This run uses the IHP SG13G2 PDK with a modified .lib file. The gates' delay, capacitance and power values were changed, so the results differ from those of the original IHP SG13G2. The other PDK files (.lef, .gds, wire RC) are unchanged.

<file path="config.mk">
export PLATFORM = ihp-sg13g2
export DESIGN_NAME = byte_word_packer
export DESIGN_NICKNAME = d
export VERILOG_FILES = /design/src/rtl/byte_word_packer.sv
export SDC_FILE = /design/constraint.sdc
export NUM_CORES = 1
export LEC_CHECK = 0
export BUFFER_PORTS_ARGS = -buffer_cell sg13g2_buf_2
export CAP_MARGIN = 20
export CORE_MARGIN = 25
export CORE_UTILIZATION = 50
export DETAILED_ROUTE_END_ITERATION = 10
export GPL_TIMING_DRIVEN = 0
export LIB_FILES = /design/modified/sg13g2_stdcell_typ_1p20V_25C.lib
export PLACE_DENSITY = 0.81
export SLEW_MARGIN = 10
export SYNTH_ARGS = -nofsm -noshare
export SYNTH_HDL_FRONTEND = slang
export SYNTH_SLANG_ARGS = --single-unit
</file>
<file path="constraint.sdc">
create_clock -name clk -period 1.6 [get_ports clk]
set_input_delay 0.16 -clock clk [delete_from_list [all_inputs] [get_ports clk]]
set_output_delay 0.16 -clock clk [all_outputs]
set_load 0.01 [all_outputs]
</file>
<file path="src/rtl/byte_word_packer.sv">
// Packs a valid/ready byte stream into 32-bit genericUnion_t words with a one-word output register.
// Optional BYTE_PACKER_LAST_EN adds in_last (early word completion) and the out_keep lane mask.
module byte_word_packer #(
  parameter int unsigned FIRST_BYTE_MSB = 1
) (
  input  logic        clk,
  input  logic        rst_n,
  input  logic        in_valid,
  output logic        in_ready,
  input  logic [7:0]  in_data,
`ifdef BYTE_PACKER_LAST_EN
  input  logic        in_last,
`endif
  output logic        out_valid,
  input  logic        out_ready,
`ifdef BYTE_PACKER_LAST_EN
  output logic [3:0]  out_keep,
`endif
  output logic [31:0] out_data
);

  logic [1:0]       cnt_q, cnt_d;
  logic [2:0][7:0]  asm_q, asm_d;
  logic [3:0][7:0]  data_q, data_d;
  logic             valid_q, valid_d;
  logic             last_byte;
  logic             completes;
  logic             accept;
`ifdef BYTE_PACKER_LAST_EN
  logic [3:0]       keep_q, keep_d;
`endif

  // Byte position within a word (arrival order) to output lane.
  function automatic logic [1:0] lane_of(input logic [1:0] pos);
    return (FIRST_BYTE_MSB != 0) ? ~pos : pos;
  endfunction

`ifdef BYTE_PACKER_LAST_EN
  assign last_byte = in_last;
`else
  assign last_byte = 1'b0;
`endif

  assign completes = (cnt_q == 2'd3) || last_byte;
  assign in_ready  = !(completes && valid_q && !out_ready);
  assign accept    = in_valid && in_ready;

  always_comb begin
    cnt_d   = cnt_q;
    asm_d   = asm_q;
    data_d  = data_q;
    valid_d = valid_q;
`ifdef BYTE_PACKER_LAST_EN
    keep_d  = keep_q;
`endif
    if (valid_q && out_ready) begin
      valid_d = 1'b0;
    end
    if (accept) begin
      if (completes) begin
        // Positions at or above cnt are unfilled and stay zero.
        data_d = '0;
`ifdef BYTE_PACKER_LAST_EN
        keep_d = '0;
`endif
        for (int unsigned p = 0; p < 3; p++) begin
          if (p[1:0] < cnt_q) begin
            data_d[lane_of(p[1:0])] = asm_q[p[1:0]];
`ifdef BYTE_PACKER_LAST_EN
            keep_d[lane_of(p[1:0])] = 1'b1;
`endif
          end
        end
        data_d[lane_of(cnt_q)] = in_data;
`ifdef BYTE_PACKER_LAST_EN
        keep_d[lane_of(cnt_q)] = 1'b1;
`endif
        valid_d = 1'b1;
        cnt_d   = 2'd0;
        asm_d   = '0;
      end else begin
        for (int unsigned p = 0; p < 3; p++) begin
          if (p[1:0] == cnt_q) begin
            asm_d[p[1:0]] = in_data;
          end
        end
        cnt_d = cnt_q + 2'd1;
      end
    end
  end

  always_ff @(posedge clk) begin
    if (!rst_n) begin
      cnt_q   <= '0;
      asm_q   <= '0;
      data_q  <= '0;
      valid_q <= 1'b0;
`ifdef BYTE_PACKER_LAST_EN
      keep_q  <= '0;
`endif
    end else begin
      cnt_q   <= cnt_d;
      asm_q   <= asm_d;
      data_q  <= data_d;
      valid_q <= valid_d;
`ifdef BYTE_PACKER_LAST_EN
      keep_q  <= keep_d;
`endif
    end
  end

  assign out_valid = valid_q;
  assign out_data  = data_q;
`ifdef BYTE_PACKER_LAST_EN
  assign out_keep  = keep_q;
`endif

endmodule

</file>
<file path="ihp-sg13g2_excerpts/config.mk">
# Excerpt of ihp-sg13g2/config.mk
# The design's config.mk overrides what is set with ?=.
export DONT_USE_CELLS += \
sg13g2_lgcp_1 \
sg13g2_sighold \
sg13g2_slgcp_1 \
sg13g2_dfrbp_2
export IO_PLACER_V ?= Metal2
export IO_PLACER_H ?= Metal3
export CORE_MARGIN ?= 17.5
export PLACE_DENSITY ?= 0.65
export MIN_ROUTING_LAYER    ?= Metal2
export MAX_ROUTING_LAYER    ?= Metal5
</file>
<file path="ihp-sg13g2_excerpts/tech.lef">
# Excerpt of ihp-sg13g2/lef/sg13g2_tech.lef
LAYER Metal2
  TYPE ROUTING ;
  DIRECTION VERTICAL ;
  PITCH 0.48 ;
  WIDTH 0.20 ;
END Metal2
LAYER Metal3
  TYPE ROUTING ;
  DIRECTION HORIZONTAL ;
  PITCH 0.42 ;
  WIDTH 0.20 ;
END Metal3
LAYER Metal4
  TYPE ROUTING ;
  DIRECTION VERTICAL ;
  PITCH 0.48 ;
  WIDTH 0.20 ;
END Metal4
LAYER Metal5
  TYPE ROUTING ;
  DIRECTION HORIZONTAL ;
  PITCH 0.42 ;
  WIDTH 0.20 ;
END Metal5
# Excerpt of ihp-sg13g2/lef/sg13g2_stdcell.lef
SITE CoreSite
  CLASS CORE ;
  SIZE 0.48 BY 3.78 ;
END CoreSite
</file>
<file path="ihp-sg13g2_excerpts/setRC.tcl">
# Excerpt of ihp-sg13g2/setRC.tcl
# Resistance in kohm and capacitance in pF, per um of wire. Final timing uses extracted values instead.
set_layer_rc -layer Metal2 -resistance 2.53519E-03 -capacitance 1.69121E-04
set_layer_rc -layer Metal3 -resistance 1.54329E-03 -capacitance 1.82832E-04
set_layer_rc -layer Metal4 -resistance 6.31424E-04 -capacitance 1.66454E-04
set_layer_rc -layer Metal5 -resistance 6.84051E-04 -capacitance 8.57431E-05
set_wire_rc -signal -resistance 2.07259E-03 -capacitance 1.73072E-04
set_wire_rc -clock -resistance 2.48603E-03 -capacitance 1.44812E-04
</file>
<file path="ihp-sg13g2_excerpts/modified/cells.lib">
/* modified .lib (not the original values) */
/* An excerpt, not the whole library; the values are the modified ones that the flow read. It holds,
   for a selection of cell families, the type with the most total area after synthesis (run 1). Some
   cells of the worst setup path after synthesis (run 1) are included. Delay tables are given for
   some arcs of that path, cut to the rows and columns near its slews and loads. Of an arc's
   conditions, only those that set its delay on the path are kept. Further tables are examples, with
   their first few index points only. Other cells, attributes and tables are omitted. */
/* /design/modified/sg13g2_stdcell_typ_1p20V_25C.lib (modified) */
library (sg13g2_stdcell_typ_1p20V_25C) {
  delay_model : table_lookup;
  capacitive_load_unit (1,pf);
  leakage_power_unit : "1pW";
  time_unit : "1ns";
  voltage_unit : "1V";
  nom_voltage : 1.2;
  power_lut_template (POWER_7x7ds1) {
    variable_1 : input_transition_time;
    variable_2 : total_output_net_capacitance;
  }
  lu_table_template (TIMING_DELAY_7x7ds1) {
    variable_1 : input_net_transition;
    variable_2 : total_output_net_capacitance;
  }
  power_lut_template (passive_POWER_7x1ds1) {
    variable_1 : input_transition_time;
  }
  cell (sg13g2_a21o_1) {
    area : 12.7008;
    cell_leakage_power : 132.969;
    pin (X) {
      direction : "output";
      function : "((A1*A2)+B1)";
      timing () {
        related_pin : "A1";
        timing_sense : positive_unate;
        timing_type : combinational;
        cell_rise (TIMING_DELAY_7x7ds1) {
          index_1 ("0.0186, 0.0966, 0.174");
          index_2 ("0.001, 0.0234");
          values ( \
            "0.0791533, 0.148431", \
            "0.11431, 0.18371", \
            "0.139226, 0.209726" \
          );
        }
      }
    }
    pin (A1) {
      direction : "input";
      capacitance : 0.0032611;
      rise_capacitance : 0.00325198;
      fall_capacitance : 0.00327023;
    }
    pin (A2) {
      direction : "input";
      capacitance : 0.00336881;
      rise_capacitance : 0.00342167;
      fall_capacitance : 0.00331594;
    }
    pin (B1) {
      direction : "input";
      capacitance : 0.00315796;
      rise_capacitance : 0.00323515;
      fall_capacitance : 0.00308077;
    }
  }
  cell (sg13g2_and2_1) {
    area : 9.072;
    cell_leakage_power : 205.039;
    pin (X) {
      direction : "output";
      function : "(A*B)";
      timing () {
        related_pin : "A";
        timing_sense : positive_unate;
        timing_type : combinational;
        cell_rise (TIMING_DELAY_7x7ds1) {
          index_1 ("0.0186, 0.0966, 0.174");
          index_2 ("0.001, 0.0234, 0.039");
          values ( \
            "0.0503861, 0.102662, 0.135877", \
            "0.0748503, 0.127866, 0.161023", \
            "0.0909044, 0.144548, 0.177876" \
          );
        }
      }
      internal_power () {
        related_pin : "B";
        rise_power (POWER_7x7ds1) {
          index_1 ("0.0186, 0.0966");
          index_2 ("0.001, 0.0234, 0.039");
          values ( \
            "0.00810521, 0.00852266, 0.0085251", \
            "0.00784949, 0.00822319, 0.00832311" \
          );
        }
      }
    }
    pin (A) {
      direction : "input";
      capacitance : 0.00310192;
      rise_capacitance : 0.00310413;
      fall_capacitance : 0.0030997;
    }
    pin (B) {
      direction : "input";
      capacitance : 0.00309407;
      rise_capacitance : 0.00315919;
      fall_capacitance : 0.00302894;
    }
  }
  cell (sg13g2_buf_1) {
    area : 7.2576;
    cell_leakage_power : 82.7377;
    pin (X) {
      direction : "output";
      function : "A";
    }
    pin (A) {
      direction : "input";
      capacitance : 0.00217285;
      rise_capacitance : 0.00220102;
      fall_capacitance : 0.00214469;
    }
  }
  cell (sg13g2_buf_4) {
    area : 14.5152;
    pin (X) {
      direction : "output";
      function : "A";
      timing () {
        related_pin : "A";
        timing_sense : positive_unate;
        timing_type : combinational;
        cell_rise (TIMING_DELAY_7x7ds1) {
          index_1 ("0.0186, 0.0966");
          index_2 ("0.001, 0.0936, 0.156");
          values ( \
            "0.07228, 0.149401, 0.194304", \
            "0.114813, 0.193141, 0.23781" \
          );
        }
      }
    }
    pin (A) {
      direction : "input";
      capacitance : 0.00355406;
      rise_capacitance : 0.00370483;
      fall_capacitance : 0.00340331;
    }
  }
  cell (sg13g2_buf_8) {
    area : 23.5872;
    pin (X) {
      direction : "output";
      function : "A";
      timing () {
        related_pin : "A";
        timing_sense : positive_unate;
        timing_type : combinational;
        cell_rise (TIMING_DELAY_7x7ds1) {
          index_1 ("0.0186, 0.0966, 0.174");
          index_2 ("0.001, 0.1872, 0.312");
          values ( \
            "0.0569878, 0.131285, 0.17603", \
            "0.0955521, 0.171049, 0.215641", \
            "0.120642, 0.198141, 0.242638" \
          );
        }
      }
    }
    pin (A) {
      direction : "input";
      capacitance : 0.00822315;
      rise_capacitance : 0.0083605;
      fall_capacitance : 0.00808581;
    }
  }
  cell (sg13g2_dfrbpq_1) {
    area : 48.9888;
    cell_leakage_power : 786.195;
    pin (Q) {
      direction : "output";
      function : "IQ";
      timing () {
        related_pin : "CLK";
        timing_sense : non_unate;
        timing_type : rising_edge;
        cell_rise (TIMING_DELAY_7x7ds1) {
          index_1 ("0.0186, 0.0966");
          index_2 ("0.001, 0.0234");
          values ( \
            "0.173506, 0.245927", \
            "0.21521, 0.288269" \
          );
        }
      }
    }
    pin (CLK) {
      direction : "input";
      capacitance : 0.00324053;
      rise_capacitance : 0.00347414;
      fall_capacitance : 0.00296797;
      internal_power () {
        rise_power (passive_POWER_7x1ds1) {
          index_1 ("0.0186, 0.0966");
          values ( \
            "0.00839557, 0.00810198" \
          );
        }
      }
    }
    pin (D) {
      direction : "input";
      capacitance : 0.00166096;
      rise_capacitance : 0.00164915;
      fall_capacitance : 0.00167277;
    }
    pin (RESET_B) {
      direction : "input";
      capacitance : 0.00595139;
      rise_capacitance : 0.00596301;
      fall_capacitance : 0.0059417;
    }
    ff (IQ,IQN) {
      clear : "RESET_B'";
      clocked_on : "CLK";
      next_state : "D";
    }
  }
  cell (sg13g2_inv_1) {
    area : 5.4432;
    cell_leakage_power : 69.9336;
    pin (Y) {
      direction : "output";
      function : "!(A)";
      timing () {
        related_pin : "A";
        timing_sense : negative_unate;
        timing_type : combinational;
        cell_rise (TIMING_DELAY_7x7ds1) {
          index_1 ("0.0186, 0.0966");
          index_2 ("0.001, 0.0234, 0.039");
          values ( \
            "0.0137783, 0.0568809, 0.0858518", \
            "0.0266884, 0.0853439, 0.115469" \
          );
        }
      }
    }
    pin (A) {
      direction : "input";
      capacitance : 0.00329757;
      rise_capacitance : 0.00335708;
      fall_capacitance : 0.00323807;
    }
  }
  cell (sg13g2_mux2_1) {
    area : 18.144;
    cell_leakage_power : 364.582;
    pin (X) {
      direction : "output";
      function : "(!S*A0)+(S*A1)";
      timing () {
        related_pin : "S";
        timing_sense : negative_unate;
        timing_type : combinational;
        when : "(A0 * !A1)";
        cell_fall (TIMING_DELAY_7x7ds1) {
          index_1 ("0.0186, 0.0966");
          index_2 ("0.001, 0.0234");
          values ( \
            "0.0928667, 0.137138", \
            "0.115235, 0.159458" \
          );
        }
      }
      internal_power () {
        related_pin : "S";
        rise_power (POWER_7x7ds1) {
          index_1 ("0.0186, 0.0966, 0.174");
          index_2 ("0.001, 0.0234");
          values ( \
            "0.00726142, 0.0075659", \
            "0.00718834, 0.00747738", \
            "0.00716338, 0.00739578" \
          );
        }
      }
    }
    pin (A0) {
      direction : "input";
      capacitance : 0.0025303;
      rise_capacitance : 0.00256894;
      fall_capacitance : 0.00249165;
    }
    pin (A1) {
      direction : "input";
      capacitance : 0.002625;
      rise_capacitance : 0.00266348;
      fall_capacitance : 0.00258651;
    }
    pin (S) {
      direction : "input";
      capacitance : 0.00459578;
      rise_capacitance : 0.0046379;
      fall_capacitance : 0.00455367;
    }
  }
  cell (sg13g2_nand2_1) {
    area : 7.2576;
    cell_leakage_power : 73.121;
    pin (Y) {
      direction : "output";
      function : "!(A*B)";
    }
    pin (A) {
      direction : "input";
      capacitance : 0.00279935;
      rise_capacitance : 0.00283981;
      fall_capacitance : 0.00275889;
    }
    pin (B) {
      direction : "input";
      capacitance : 0.00288878;
      rise_capacitance : 0.00300315;
      fall_capacitance : 0.00277439;
    }
  }
  cell (sg13g2_nand2b_1) {
    area : 9.072;
    pin (Y) {
      direction : "output";
      function : "!(!A_N*B)";
      timing () {
        related_pin : "B";
        timing_sense : negative_unate;
        timing_type : combinational;
        cell_fall (TIMING_DELAY_7x7ds1) {
          index_1 ("0.0186, 0.0966");
          index_2 ("0.001, 0.0234");
          values ( \
            "0.0389911, 0.136481", \
            "0.0630042, 0.173005" \
          );
        }
      }
    }
    pin (A_N) {
      direction : "input";
      capacitance : 0.00217491;
      rise_capacitance : 0.00220394;
      fall_capacitance : 0.00214589;
    }
    pin (B) {
      direction : "input";
      capacitance : 0.00293461;
      rise_capacitance : 0.0030494;
      fall_capacitance : 0.00281983;
    }
  }
  cell (sg13g2_nor2_2) {
    area : 10.8864;
    cell_leakage_power : 215.619;
    pin (Y) {
      direction : "output";
      function : "!(A+B)";
      timing () {
        related_pin : "A";
        timing_sense : negative_unate;
        timing_type : combinational;
        cell_rise (TIMING_DELAY_7x7ds1) {
          index_1 ("0.0186, 0.0966");
          index_2 ("0.001, 0.0234, 0.039");
          values ( \
            "0.0409704, 0.110451, 0.157622", \
            "0.0652372, 0.142374, 0.190373" \
          );
        }
      }
    }
    pin (A) {
      direction : "input";
      capacitance : 0.00777645;
      rise_capacitance : 0.00771518;
      fall_capacitance : 0.00783771;
    }
    pin (B) {
      direction : "input";
      capacitance : 0.00750979;
      rise_capacitance : 0.0077065;
      fall_capacitance : 0.00731306;
    }
  }
  cell (sg13g2_o21ai_1) {
    area : 9.072;
    cell_leakage_power : 88.648;
    pin (Y) {
      direction : "output";
      function : "!((A1+A2)*B1)";
      timing () {
        related_pin : "A1";
        timing_sense : negative_unate;
        timing_type : combinational;
        cell_rise (TIMING_DELAY_7x7ds1) {
          index_1 ("0.0186, 0.0966, 0.174");
          index_2 ("0.001, 0.0234, 0.039");
          values ( \
            "0.0581521, 0.194555, 0.287956", \
            "0.082953, 0.222748, 0.316395", \
            "0.0990791, 0.246876, 0.340865" \
          );
        }
      }
    }
    pin (A1) {
      direction : "input";
      capacitance : 0.00323669;
      rise_capacitance : 0.00332561;
      fall_capacitance : 0.00314776;
    }
    pin (A2) {
      direction : "input";
      capacitance : 0.00320698;
      rise_capacitance : 0.00338644;
      fall_capacitance : 0.00302751;
    }
    pin (B1) {
      direction : "input";
      capacitance : 0.00308124;
      rise_capacitance : 0.00316764;
      fall_capacitance : 0.00299485;
    }
  }
  cell (sg13g2_or2_1) {
    area : 9.072;
    cell_leakage_power : 140.172;
    pin (X) {
      direction : "output";
      function : "(A+B)";
      timing () {
        related_pin : "A";
        timing_sense : positive_unate;
        timing_type : combinational;
        cell_rise (TIMING_DELAY_7x7ds1) {
          index_1 ("0.0186, 0.0966, 0.174");
          index_2 ("0.001, 0.0234");
          values ( \
            "0.0445297, 0.0966494", \
            "0.073889, 0.126422", \
            "0.0928226, 0.146043" \
          );
        }
      }
    }
    pin (A) {
      direction : "input";
      capacitance : 0.00320937;
      rise_capacitance : 0.00319709;
      fall_capacitance : 0.00322165;
    }
    pin (B) {
      direction : "input";
      capacitance : 0.00298626;
      rise_capacitance : 0.00305365;
      fall_capacitance : 0.00291885;
    }
  }
  cell (sg13g2_tiehi) {
    area : 7.2576;
    cell_leakage_power : 54.5821;
    pin (L_HI) {
      direction : "output";
      function : "1";
    }
  }
}
</file>
# results with the modified .lib
The excerpt's cells in the synthesized netlist (run 1)
Instances and area
  dfrbpq_1: number 59, total area 2890.3 µm²
  and2_1: number 74, total area 671.3 µm²
  mux2_1: number 32, total area 580.6 µm²
  o21ai_1: number 25, total area 226.8 µm²
  nand2_1: number 20, total area 145.2 µm²
  nand2b_1: number 16, total area 145.2 µm²
  a21o_1: number 8, total area 101.6 µm²
  buf_1: number 14, total area 101.6 µm²
  buf_8: number 4, total area 94.3 µm²
  inv_1: number 3, total area 16.3 µm²
  buf_4: number 1, total area 14.5 µm²
  nor2_2: number 1, total area 10.9 µm²
  or2_1: number 1, total area 9.1 µm²
  tiehi: number 1, total area 7.3 µm²
  types not in the excerpt (8): number 28, total area 280.9 µm²
  total: number 287, total area 5295.9 µm²

Worst setup path after synthesis (run 1), arc by arc
No wires, ideal clock.
Start of the path
  path type: reg-to-reg
  clock arrival at the launching flip-flop: 0.0000 ns
Arcs
  dfrbpq_1: pins CLK -> Q, transitions rise -> rise, slew at the input 0.0000 ns, fanout 3, load capacitance 0.0161 pF, cell delay 0.2124 ns
  nand2b_1: pins B -> Y, transitions rise -> fall, slew at the input 0.0835 ns, fanout 1, load capacitance 0.0081 pF, cell delay 0.0931 ns
  buf_8: pins A -> X, transitions fall -> fall, slew at the input 0.0679 ns, fanout 10, load capacitance 0.0326 pF, cell delay 0.0997 ns
  nand4_1: pins D -> Y, transitions fall -> rise, slew at the input 0.0299 ns, fanout 1, load capacitance 0.0037 pF, cell delay 0.0486 ns
  buf_4: pins A -> X, transitions rise -> rise, slew at the input 0.0476 ns, fanout 7, load capacitance 0.0436 pF, cell delay 0.1238 ns
  buf_8: pins A -> X, transitions rise -> rise, slew at the input 0.0616 ns, fanout 10, load capacitance 0.0464 pF, cell delay 0.0965 ns
  mux2_1: pins S -> X, transitions rise -> fall, slew at the input 0.0388 ns, fanout 1, load capacitance 0.0017 pF, cell delay 0.1000 ns
End of the path
  arrival: 0.7740 ns
  data required time: 1.4689 ns
  setup slack: 0.6948 ns

# results with the modified .lib
==> results of run 1 <==
[layout make-up]
| class | count | area [um2] |
|---|---|---|
| clock buffer | 17 | 392 |
| sequential | 59 | 2890 |
| tie | 59 | 428 |
| inverter | 3 | 16.3 |
| multi-input combinational | 202 | 2140 |
| buffer | 22 | 238 |
| fill | 514 | 3370 |
| clock inverter | 5 | 27.2 |
| timing repair buffer | 63 | 537 |
[sequential cells by signal, indices dropped and copies added, names as in the netlist]
| register | flops |
|---|---|
| out_valid | 1 |
| out_data | 32 |
| cnt_q | 2 |
| asm_q | 24 |
[logic make-up (layout without fill, tap and decap cells)]
logic type | after synthesis | after routing | share of synthesized area, %
AO/OA/AOI/OAI | 53 | 53 | 10.0
buffers and inverters | 25 | 110 | 4.80
flip-flops | 59 | 59 | 54.6
multiplexers | 32 | 32 | 11.0
other | 1 | 59 | 0.137
AND/OR/NAND/NOR | 117 | 117 | 19.5
[how the worst min path moves through the flow]
stage | start | slack [ps] | depth (start not counted) | to
floorplan | asm_q[16] | 290 | 2 | asm_q[16]
finish | in_data[7] | 70 | 3 | out_data[7]
CTS | in_data[7] | 60 | 3 | out_data[7]
detailed placement | asm_q[10] | 310 | 2 | asm_q[10]
global route | in_data[0] | 50 | 3 | out_data[0]
global placement | asm_q[12] | 300 | 2 | asm_q[12]
[where the power goes]
part / internal [mW] / switching [mW]
Sequential: 1.55 / 0.0139
Combinational: 0.0577 / 0.111
Clock: 0.796 / 0.448
Total: 2.40 / 0.574
[layer usage]
layer / track usage, % / part of all wire, %
Metal3: 9.70 / 43
Metal5: 0 / 0
Metal4: 0.212 / 3.4
Metal2: 16.3 / 53
[stage by stage]
step	power, mW	util [%]	hold slack (ps)	setup slack [ps]	std cells
floorplan	1.68	-	291	695	345
global placement	1.72	60.9	303	607	389
detailed placement	1.74	62.2	306	206	408
CTS	2.99	66.4	60.9	179	430
global route	3.09	66.4	52.7	84.7	430
finish	2.98	66.4	74.2	203	430
[worst max-delay path, cell delays in order, from the launching register on]
cell      delay [ps]
dfrbpq_1         190
buf_1            150
and2_1            90
buf_1             80
buf_1            190
nand2_1           90
buf_2            100
[cells in the final DEF (no fill, tap or decap), drive strengths merged]
cell type | Yosys | layout
or2 | 1 | 1
inv | 3 | 8
tiehi | 1 | 59
and2 | 74 | 74
buf | 22 | 102
nor2b | 1 | 1
mux2 | 32 | 32
a22oi | 8 | 8
o21ai | 25 | 25
a21oi | 12 | 12
a21o | 8 | 8
nor2 | 2 | 2
nand2 | 20 | 20
dfrbpq | 59 | 59
nand2b | 16 | 16
nand4 | 1 | 1
nand3b | 2 | 2
==> out/summary.txt, run 1 <==
GP Congestion: 0.499
clk sinks: 59
data required time of the worst path: 1440 ps
DR DRC count: 0
Synth Cell Area: 5300 um2
status: finished, violations left
Worst Reg-to-Reg Cells: 8
Syn Inst Count: 287
min cycle time layout: 1400 ps
Post-DRT Antenna Nets: 0
layout cell share with drive strength beyond 1: 16.5%
H-tree depth: 4
internal reg-to-reg setup slack: 230 ps
WL Metal4: 354 um
Seq cells post-synth: 59
die area: 23,400 um2
ys flop type: dfrbpq_1
placed inst area: 6250 um2
max-slew violations: 0
maxcap violations: 0
# port buffers: 44
clock-pin slew on the worst setup and hold paths: 30 ps
setup bufs post-CTS: 0
largest net degree at the start of global routing: 17
worst slew pin tran: 387 ps
Global Route Usage Sum: 6.37%
sequential fraction of the synthesis area: 54.6%
First-pass DRT Iterations: 4
Layout area overhead: 26.0%
Starting Density: 52.7%
peak supply drop: 6.11 mV
reg2reg start: out_valid
# rows: 26
PwrDens: 446 nW/um2
CP endpoint kind: output port
failing checks: fanout limit
list of most frequent post-synthesis cells: and2_1 (74), dfrbpq_1 (59), mux2_1 (32)
cts-stage hold buffer count: 0
CTS resizes: 0
Clock Latency Late Sink: 330 ps
clk buf depth: 2
Worst Setup SP: cnt_q[1]
CP Max Fanout: 8
most common cell in the netlist: and2_1
hpwl dp: 8.10 mm
CP arrival: 1240 ps
diodes inserted: 0
Leakage: 254 nW
Worst Clk Skew: 4.37 ps
CTS tree: done
vias: 2,294
main area contributors after synthesis: dfrbpq_1 (55%), and2_1 (13%), mux2_1 (11%)
synthesized area per cell: 18.5 um2
Setup TNS Final: 0 ps
reg-to-reg endpoint: out_data[29]
Yosys Warn Count: 1
final net count: 439
DR WL/cell: 24.2 um
tap cell count: 0
CTS root buf: buf_4
Critical Path Source Type: register
DR WL Metal3: 4.49 mm
Final Hold Vio Count: 0
Synth cell types: 22
RSZ-0062 raised after global routing: no
post-synth top area share: 54.6%
Final Setup Violations: 0
Finished Cell Area: 6670 um2
# IOs: 46
Critical Path End: in_ready
Starting DRT DRC Count: 130
CTS Buf Count: 17
antenna violations before repair: 0
pins over their fanout limit: 1
Metal2 Routed Length: 5.55 mm
chip width: 153 um
Synth area leader: dfrbpq_1
Hold Crit Class: primary input to register
drt via density: 5.33
max_slew headroom: 84.6%
first-pass GRT wire length: 16.1 mm
CORE AREA: 10,000 um2
Final Cycle Share: 87.3%
Fmax: 716 MHz
vias in the first global route: 2,414
final WL: 10.4 mm
GR Overflow Total: 0
Setup CP Type: register to output port
DIE HEIGHT: 153 um
No activity file was read; power rests on OpenSTA's default activity.
==> run 2, diff against run 1 <==
Settings changed: CTS_CLUSTER_DIAMETER from default to 100, PLACE_DENSITY 0.81 to 0.82.
# results with the modified .lib
==> run 2 against run 1 <==
The run still ends with fanout limit unresolved; sequential share of layout area did not move; worst hold slack better by 4.7 ps; global-route usage down 0.35 points; clock skew down 2.7 ps; die area did not move; count of clock-buffer cells in the layout is the same; non-clock buffer count did not move; critical path depth stayed put; total power fell by 0.67%; core utilization unchanged; wire length is 4.3% lower; first-iteration DRC count shrank 30%; largest cell class unchanged; highest routed layer unchanged.
==> out/summary.txt, run 2 (synthesis results as in run 1) <==
status: finished, violations left
failing checks: fanout limit
vias: 2,222
commonest cells after routing, fill and taps aside: and2_1 (74), dfrbpq_1 (59), tiehi (59)
CTS resizes: 0
largest net degree at the start of global routing: 17
clk sinks: 59
filler instances: 533
pins over their fanout limit: 1
RSZ-0062 raised after global routing: no
chip width: 153 um
CTS Buf Count: 17
Setup CP Type: register to output port
First-pass DRT Iterations: 4
first-pass GRT wire length: 15.4 mm
commonest non-fill, non-tap cell in the layout: and2_1
Global Route Usage Sum: 6.02%
CP Max Fanout: 8
Layout area overhead: 26.0%
worst slew pin tran: 353 ps
tap cell count: 0
min cycle time layout: 1370 ps
GP Congestion: 0.490
DR WL/cell: 23.1 um
diodes inserted: 0
Worst Hold Slack: 78.9 ps
hpwl dp: 7.86 mm
FF/Latch Area: 2890 um2
max FFs per register: 32
CP bufs+invs: 4
# IOs: 46
Starting Density: 52.7%
clk buf depth: 2
total power: 2.96 mW
clock-pin slew on the worst setup and hold paths: 30 ps
setup bufs post-CTS: 0
GR Overflow Total: 0
CP endpoint kind: output port
peak supply drop: 5.70 mV
# rows: 26
final net count: 439
CP top delay family: buffers and inverters
Worst Clk Skew: 1.63 ps
Cell Chain, Critical Path: buf_1 -> and2_1 -> buf_1 -> buf_1 -> nand2_1 -> buf_2
worst stage delay on the critical path: 190 ps
CORE AREA: 10,000 um2
# port buffers: 44
antenna violations before repair: 0
maxcap violations: 0
final WL: 9.95 mm
DR DRC count: 0
max_slew headroom: 85.9%
Critical Path Source Type: register
H-tree depth: 4
Leakage: 250 nW
Hold Crit Class: primary input to register
drt via density: 5.17
PwrDens: 443 nW/um2
Starting DRT DRC Count: 91
Fmax: 729 MHz
CTS tree: done
Critical Path Slowest Stage Cell: dfrbpq_1
CP arrival: 1210 ps
cts-stage hold buffer count: 0
layout cell share with drive strength beyond 1: 16.5%
CTS root buf: buf_4
Final Setup Violations: 0
Clock Latency Late Sink: 330 ps
DIE HEIGHT: 153 um
Post-DRT Antenna Nets: 0
area occupied by multi-input gates: 2140 um2
Setup TNS Final: 0 ps
die area: 23,400 um2
cell mode on critical path: buf_1
data required time of the worst path: 1440 ps
max-slew violations: 0
Final Cycle Share: 85.7%
vias in the first global route: 2,310
Final Hold Vio Count: 0
run 2: power breakdown:
group	switching, mW	internal (mW)	total (mW)
Combinational	0.109	0.0577	0.167
Clock	0.433	0.795	1.23
Sequential	0.0129	1.55	1.56
run 2: worst min-delay path, delay by kind of cell:
kind	cells	cell delay, ps
buf+inv	1	60
mux	1	80
simple gates	1	70
run 2: per-layer routing:
| layer | routed length, um | track usage (%) | vias to the layer above | share of wire, % |
|---|---|---|---|---|
| Metal5 | 0 | 0 | - | 0 |
| Metal4 | 159 | 0 | 0 | 1.6 |
| Metal3 | 4140 | 8.62 | 34 | 42 |
| Metal2 | 5650 | 16.4 | 955 | 57 |
| Metal1 | - | - | 1233 | - |
run 2: final cells by class:
cell class | count | area share, %
flip-flops and latches | 59 | 43.3
inverters | 3 | 0.245
repair buffers | 63 | 8.05
clock inverters | 5 | 0.408
multi-input cells | 202 | 32.1
tie cells | 59 | 6.42
clock buffers | 17 | 5.87
plain buffers | 22 | 3.56
run 2: stage by stage:
stage	cell area, um2	util, %	setup WS [ps]	cells
finish	6670	66.4	228	430
global route	6670	66.4	134	430
detailed placement	6250	62.2	215	408
floorplan	5720	-	695	345
global placement	6120	60.9	609	389
CTS	6670	66.4	216	430
run 2: worst paths after layout:
path              startpoint            to  slack (ps)  depth (start not counted)
setup reg to reg   out_valid  out_data[21]         230                          8
hold reg to reg    asm_q[21]     asm_q[21]         310                          2
hold / removal    in_data[7]   out_data[7]          80                          3
setup / recovery    cnt_q[1]      in_ready         230                          6
==> run 3, diff against run 2 <==
Settings changed: BUFFER_PORTS_ARGS -buffer_cell sg13g2_buf_2 to default, CORE_ASPECT_RATIO from default to 0.8, DONT_BUFFER_PORTS from default to 1, PLACE_DENSITY 0.82 to 0.77.
Clock period 1.6 ns to 1.4 ns, I/O delays scaled along.
# results with the modified .lib
==> run 3 against run 2 <==
The run still ends with fanout limit unresolved; via count down 2.4%; sequential share of layout area rose by 1.5 points; largest cell class unchanged; critical endpoint is now out_data[7]; critical path type is now register to register; clock power increased by 16%.
==> out/summary.txt, run 3 (synthesis results as in run 1) <==
largest net degree at the start of global routing: 17
commonest non-fill, non-tap cell in the layout: and2_1
DR DRC count: 0
Critical Path Slowest Stage Cell: dfrbpq_1
Internal: 2.75 mW
commonest cells after routing, fill and taps aside: and2_1 (74), dfrbpq_1 (59), tiehi (59)
Clock Power Share: 41.9%
Hold EP: asm_q[4]
PwrDens: 528 nW/um2
filler instances: 479
chip width: 165 um
data required time of the worst path: 1610 ps
CP Max Fanout: 8
Hold Crit Class: primary input to register
CP arrival: 1500 ps
vias in the first global route: 2,271
Cell Chain, Critical Path: nand2b_1 -> buf_8 -> buf_2 -> nand4_1 -> buf_4 -> buf_8 -> buf_2 -> mux2_1
Fmax: 775 MHz
clk sinks: 59
# IOs: 46
reg2reg start: out_valid
drt via density: 5.47
Starting Density: 53.3%
final WL: 9.86 mm
tap cell count: 0
CP endpoint kind: register
Worst Reg-to-Reg Cells: 8
Worst Hold Slack: 18.0 ps
clk buf depth: 2
DIE HEIGHT: 142 um
worst stage delay on the critical path: 250 ps
Setup CP Type: register to register
Leakage: 263 nW
GR Overflow Total: 0
Post-DRT Antenna Nets: 0
clock-pin slew on the worst setup and hold paths: 30 ps
Final Worst Setup Slack: 110 ps
min cycle time layout: 1290 ps
area occupied by multi-input gates: 2140 um2
Logic pwr share: 5.6%
status: finished, violations left
Hold Crit Depth: 3
failing checks: fanout limit
Final Hold Vio Count: 0
# rows: 23
die area: 23,400 um2
Layout area overhead: 21.7%
antenna violations before repair: 0
Hold Startpoint: in_data[4]
Final Cycle Share: 92.1%
total power: 3.41 mW
maxcap violations: 0
Seq pwr share: 52.5%
internal reg-to-reg setup slack: 110 ps
max-slew violations: 0
Worst Clk Skew: 4.24 ps
diodes inserted: 0
worst slew pin tran: 359 ps
First-pass DRT Iterations: 5
Critical Path Source Type: register
reg-to-reg endpoint: out_data[7]
CTS root buf: buf_4
setup bufs post-CTS: 0
first-pass GRT wire length: 15.3 mm
# port buffers: 0
peak supply drop: 7.05 mV
Worst Setup SP: out_valid
pre-CTS WS: -9.46 ps
GP Congestion: 0.503
Global Route Usage Sum: 6.11%
FF/Latch Area: 2890 um2
CTS tree: done
final net count: 405
H-tree depth: 4
Clock Latency Late Sink: 340 ps
RSZ-0062 raised after global routing: no
vias: 2,168
layout cell share with drive strength beyond 1: 8.08%
max_slew headroom: 85.7%
CORE AREA: 9930 um2
Sw Ratio: 19.2%
max FFs per register: 32
hpwl dp: 7.52 mm
DR WL/cell: 24.9 um
Starting DRT DRC Count: 123
Final Setup Violations: 0
Net Sw Power: 0.654 mW
CTS Buf Count: 17
pins over their fanout limit: 1
Final Core Density: 64.9%
-- run 3: changes by cell type in the layout (fill, tap and decap cells not counted), sizes merged --
cell	delta
dlygate4sd3	+10
buf	-44
-- run 3: layout make-up --
| cell class | instances | area share [%] |
|---|---|---|
| Inverter | 3 | 0.253 |
| Tie cell | 59 | 6.64 |
| Multi-Input combinational cell | 202 | 33.3 |
| Clock inverter | 5 | 0.422 |
| Buffer | 22 | 3.69 |
| Sequential cell | 59 | 44.8 |
| Clock buffer | 17 | 6.08 |
| Timing Repair Buffer | 29 | 4.81 |
-- run 3: worst max-delay path by stage --
| stage | to | slack [ps] |
|---|---|---|
| after floorplan | out_data[7] | 490 |
| after detailed placement | out_data[10] | -9 |
| final | out_data[7] | 110 |
| after global placement | asm_q[22] | 370 |
| after CTS | out_data[7] | 50 |
| after global routing | out_valid | 30 |
-- run 3: worst max-delay path, delay by kind of cell (launching register included) --
family	cells	cell delay (ps)
mux	1	130
flops	1	250
simple gates	2	180
buf+inv	5	600
-- run 3: what timing repair did --
| action | in CTS | in global routing |
|---|---|---|
| endpoints found under the setup margin | 23 | 24 |
| gates resized for setup | 3 | 2 |
| hold buffers | 8 | 2 |
| pin swaps | 0 | 0 |
| endpoints found under the hold margin | 20 | 2 |
-- run 3: layer usage --
metal | vias to the layer above | global-route usage [%] | routed length, um
Metal2 | 951 | 14.5 | 4930
Metal3 | 52 | 10.3 | 4680
Metal1 | 1165 | - | -
Metal5 | - | 0 | 0
Metal4 | 0 | 0.117 | 249
-- run 3: power by group through the flow --
| stage | Clock [mW] | Combinational, mW | Sequential (mW) |
|---|---|---|---|
| 4_1_cts | 1.45 | 0.184 | 1.79 |
| 6_report | 1.43 | 0.192 | 1.79 |
| 3_3_place_gp | 0 | 0.152 | 1.80 |
| 5_1_grt | 1.53 | 0.214 | 1.79 |
| 3_5_place_dp | 0 | 0.167 | 1.81 |
| 2_1_floorplan | 0 | 0.125 | 1.80 |
-- run 3: per-stage QoR --
stage               setup TNS, ps  std cells  area (um2)
CTS                             0        394        6410
global placement                0        345        5720
global route                    0        396        6450
detailed placement          -78.6        364        5860
finish                          0        396        6450
floorplan                       0        345        5720
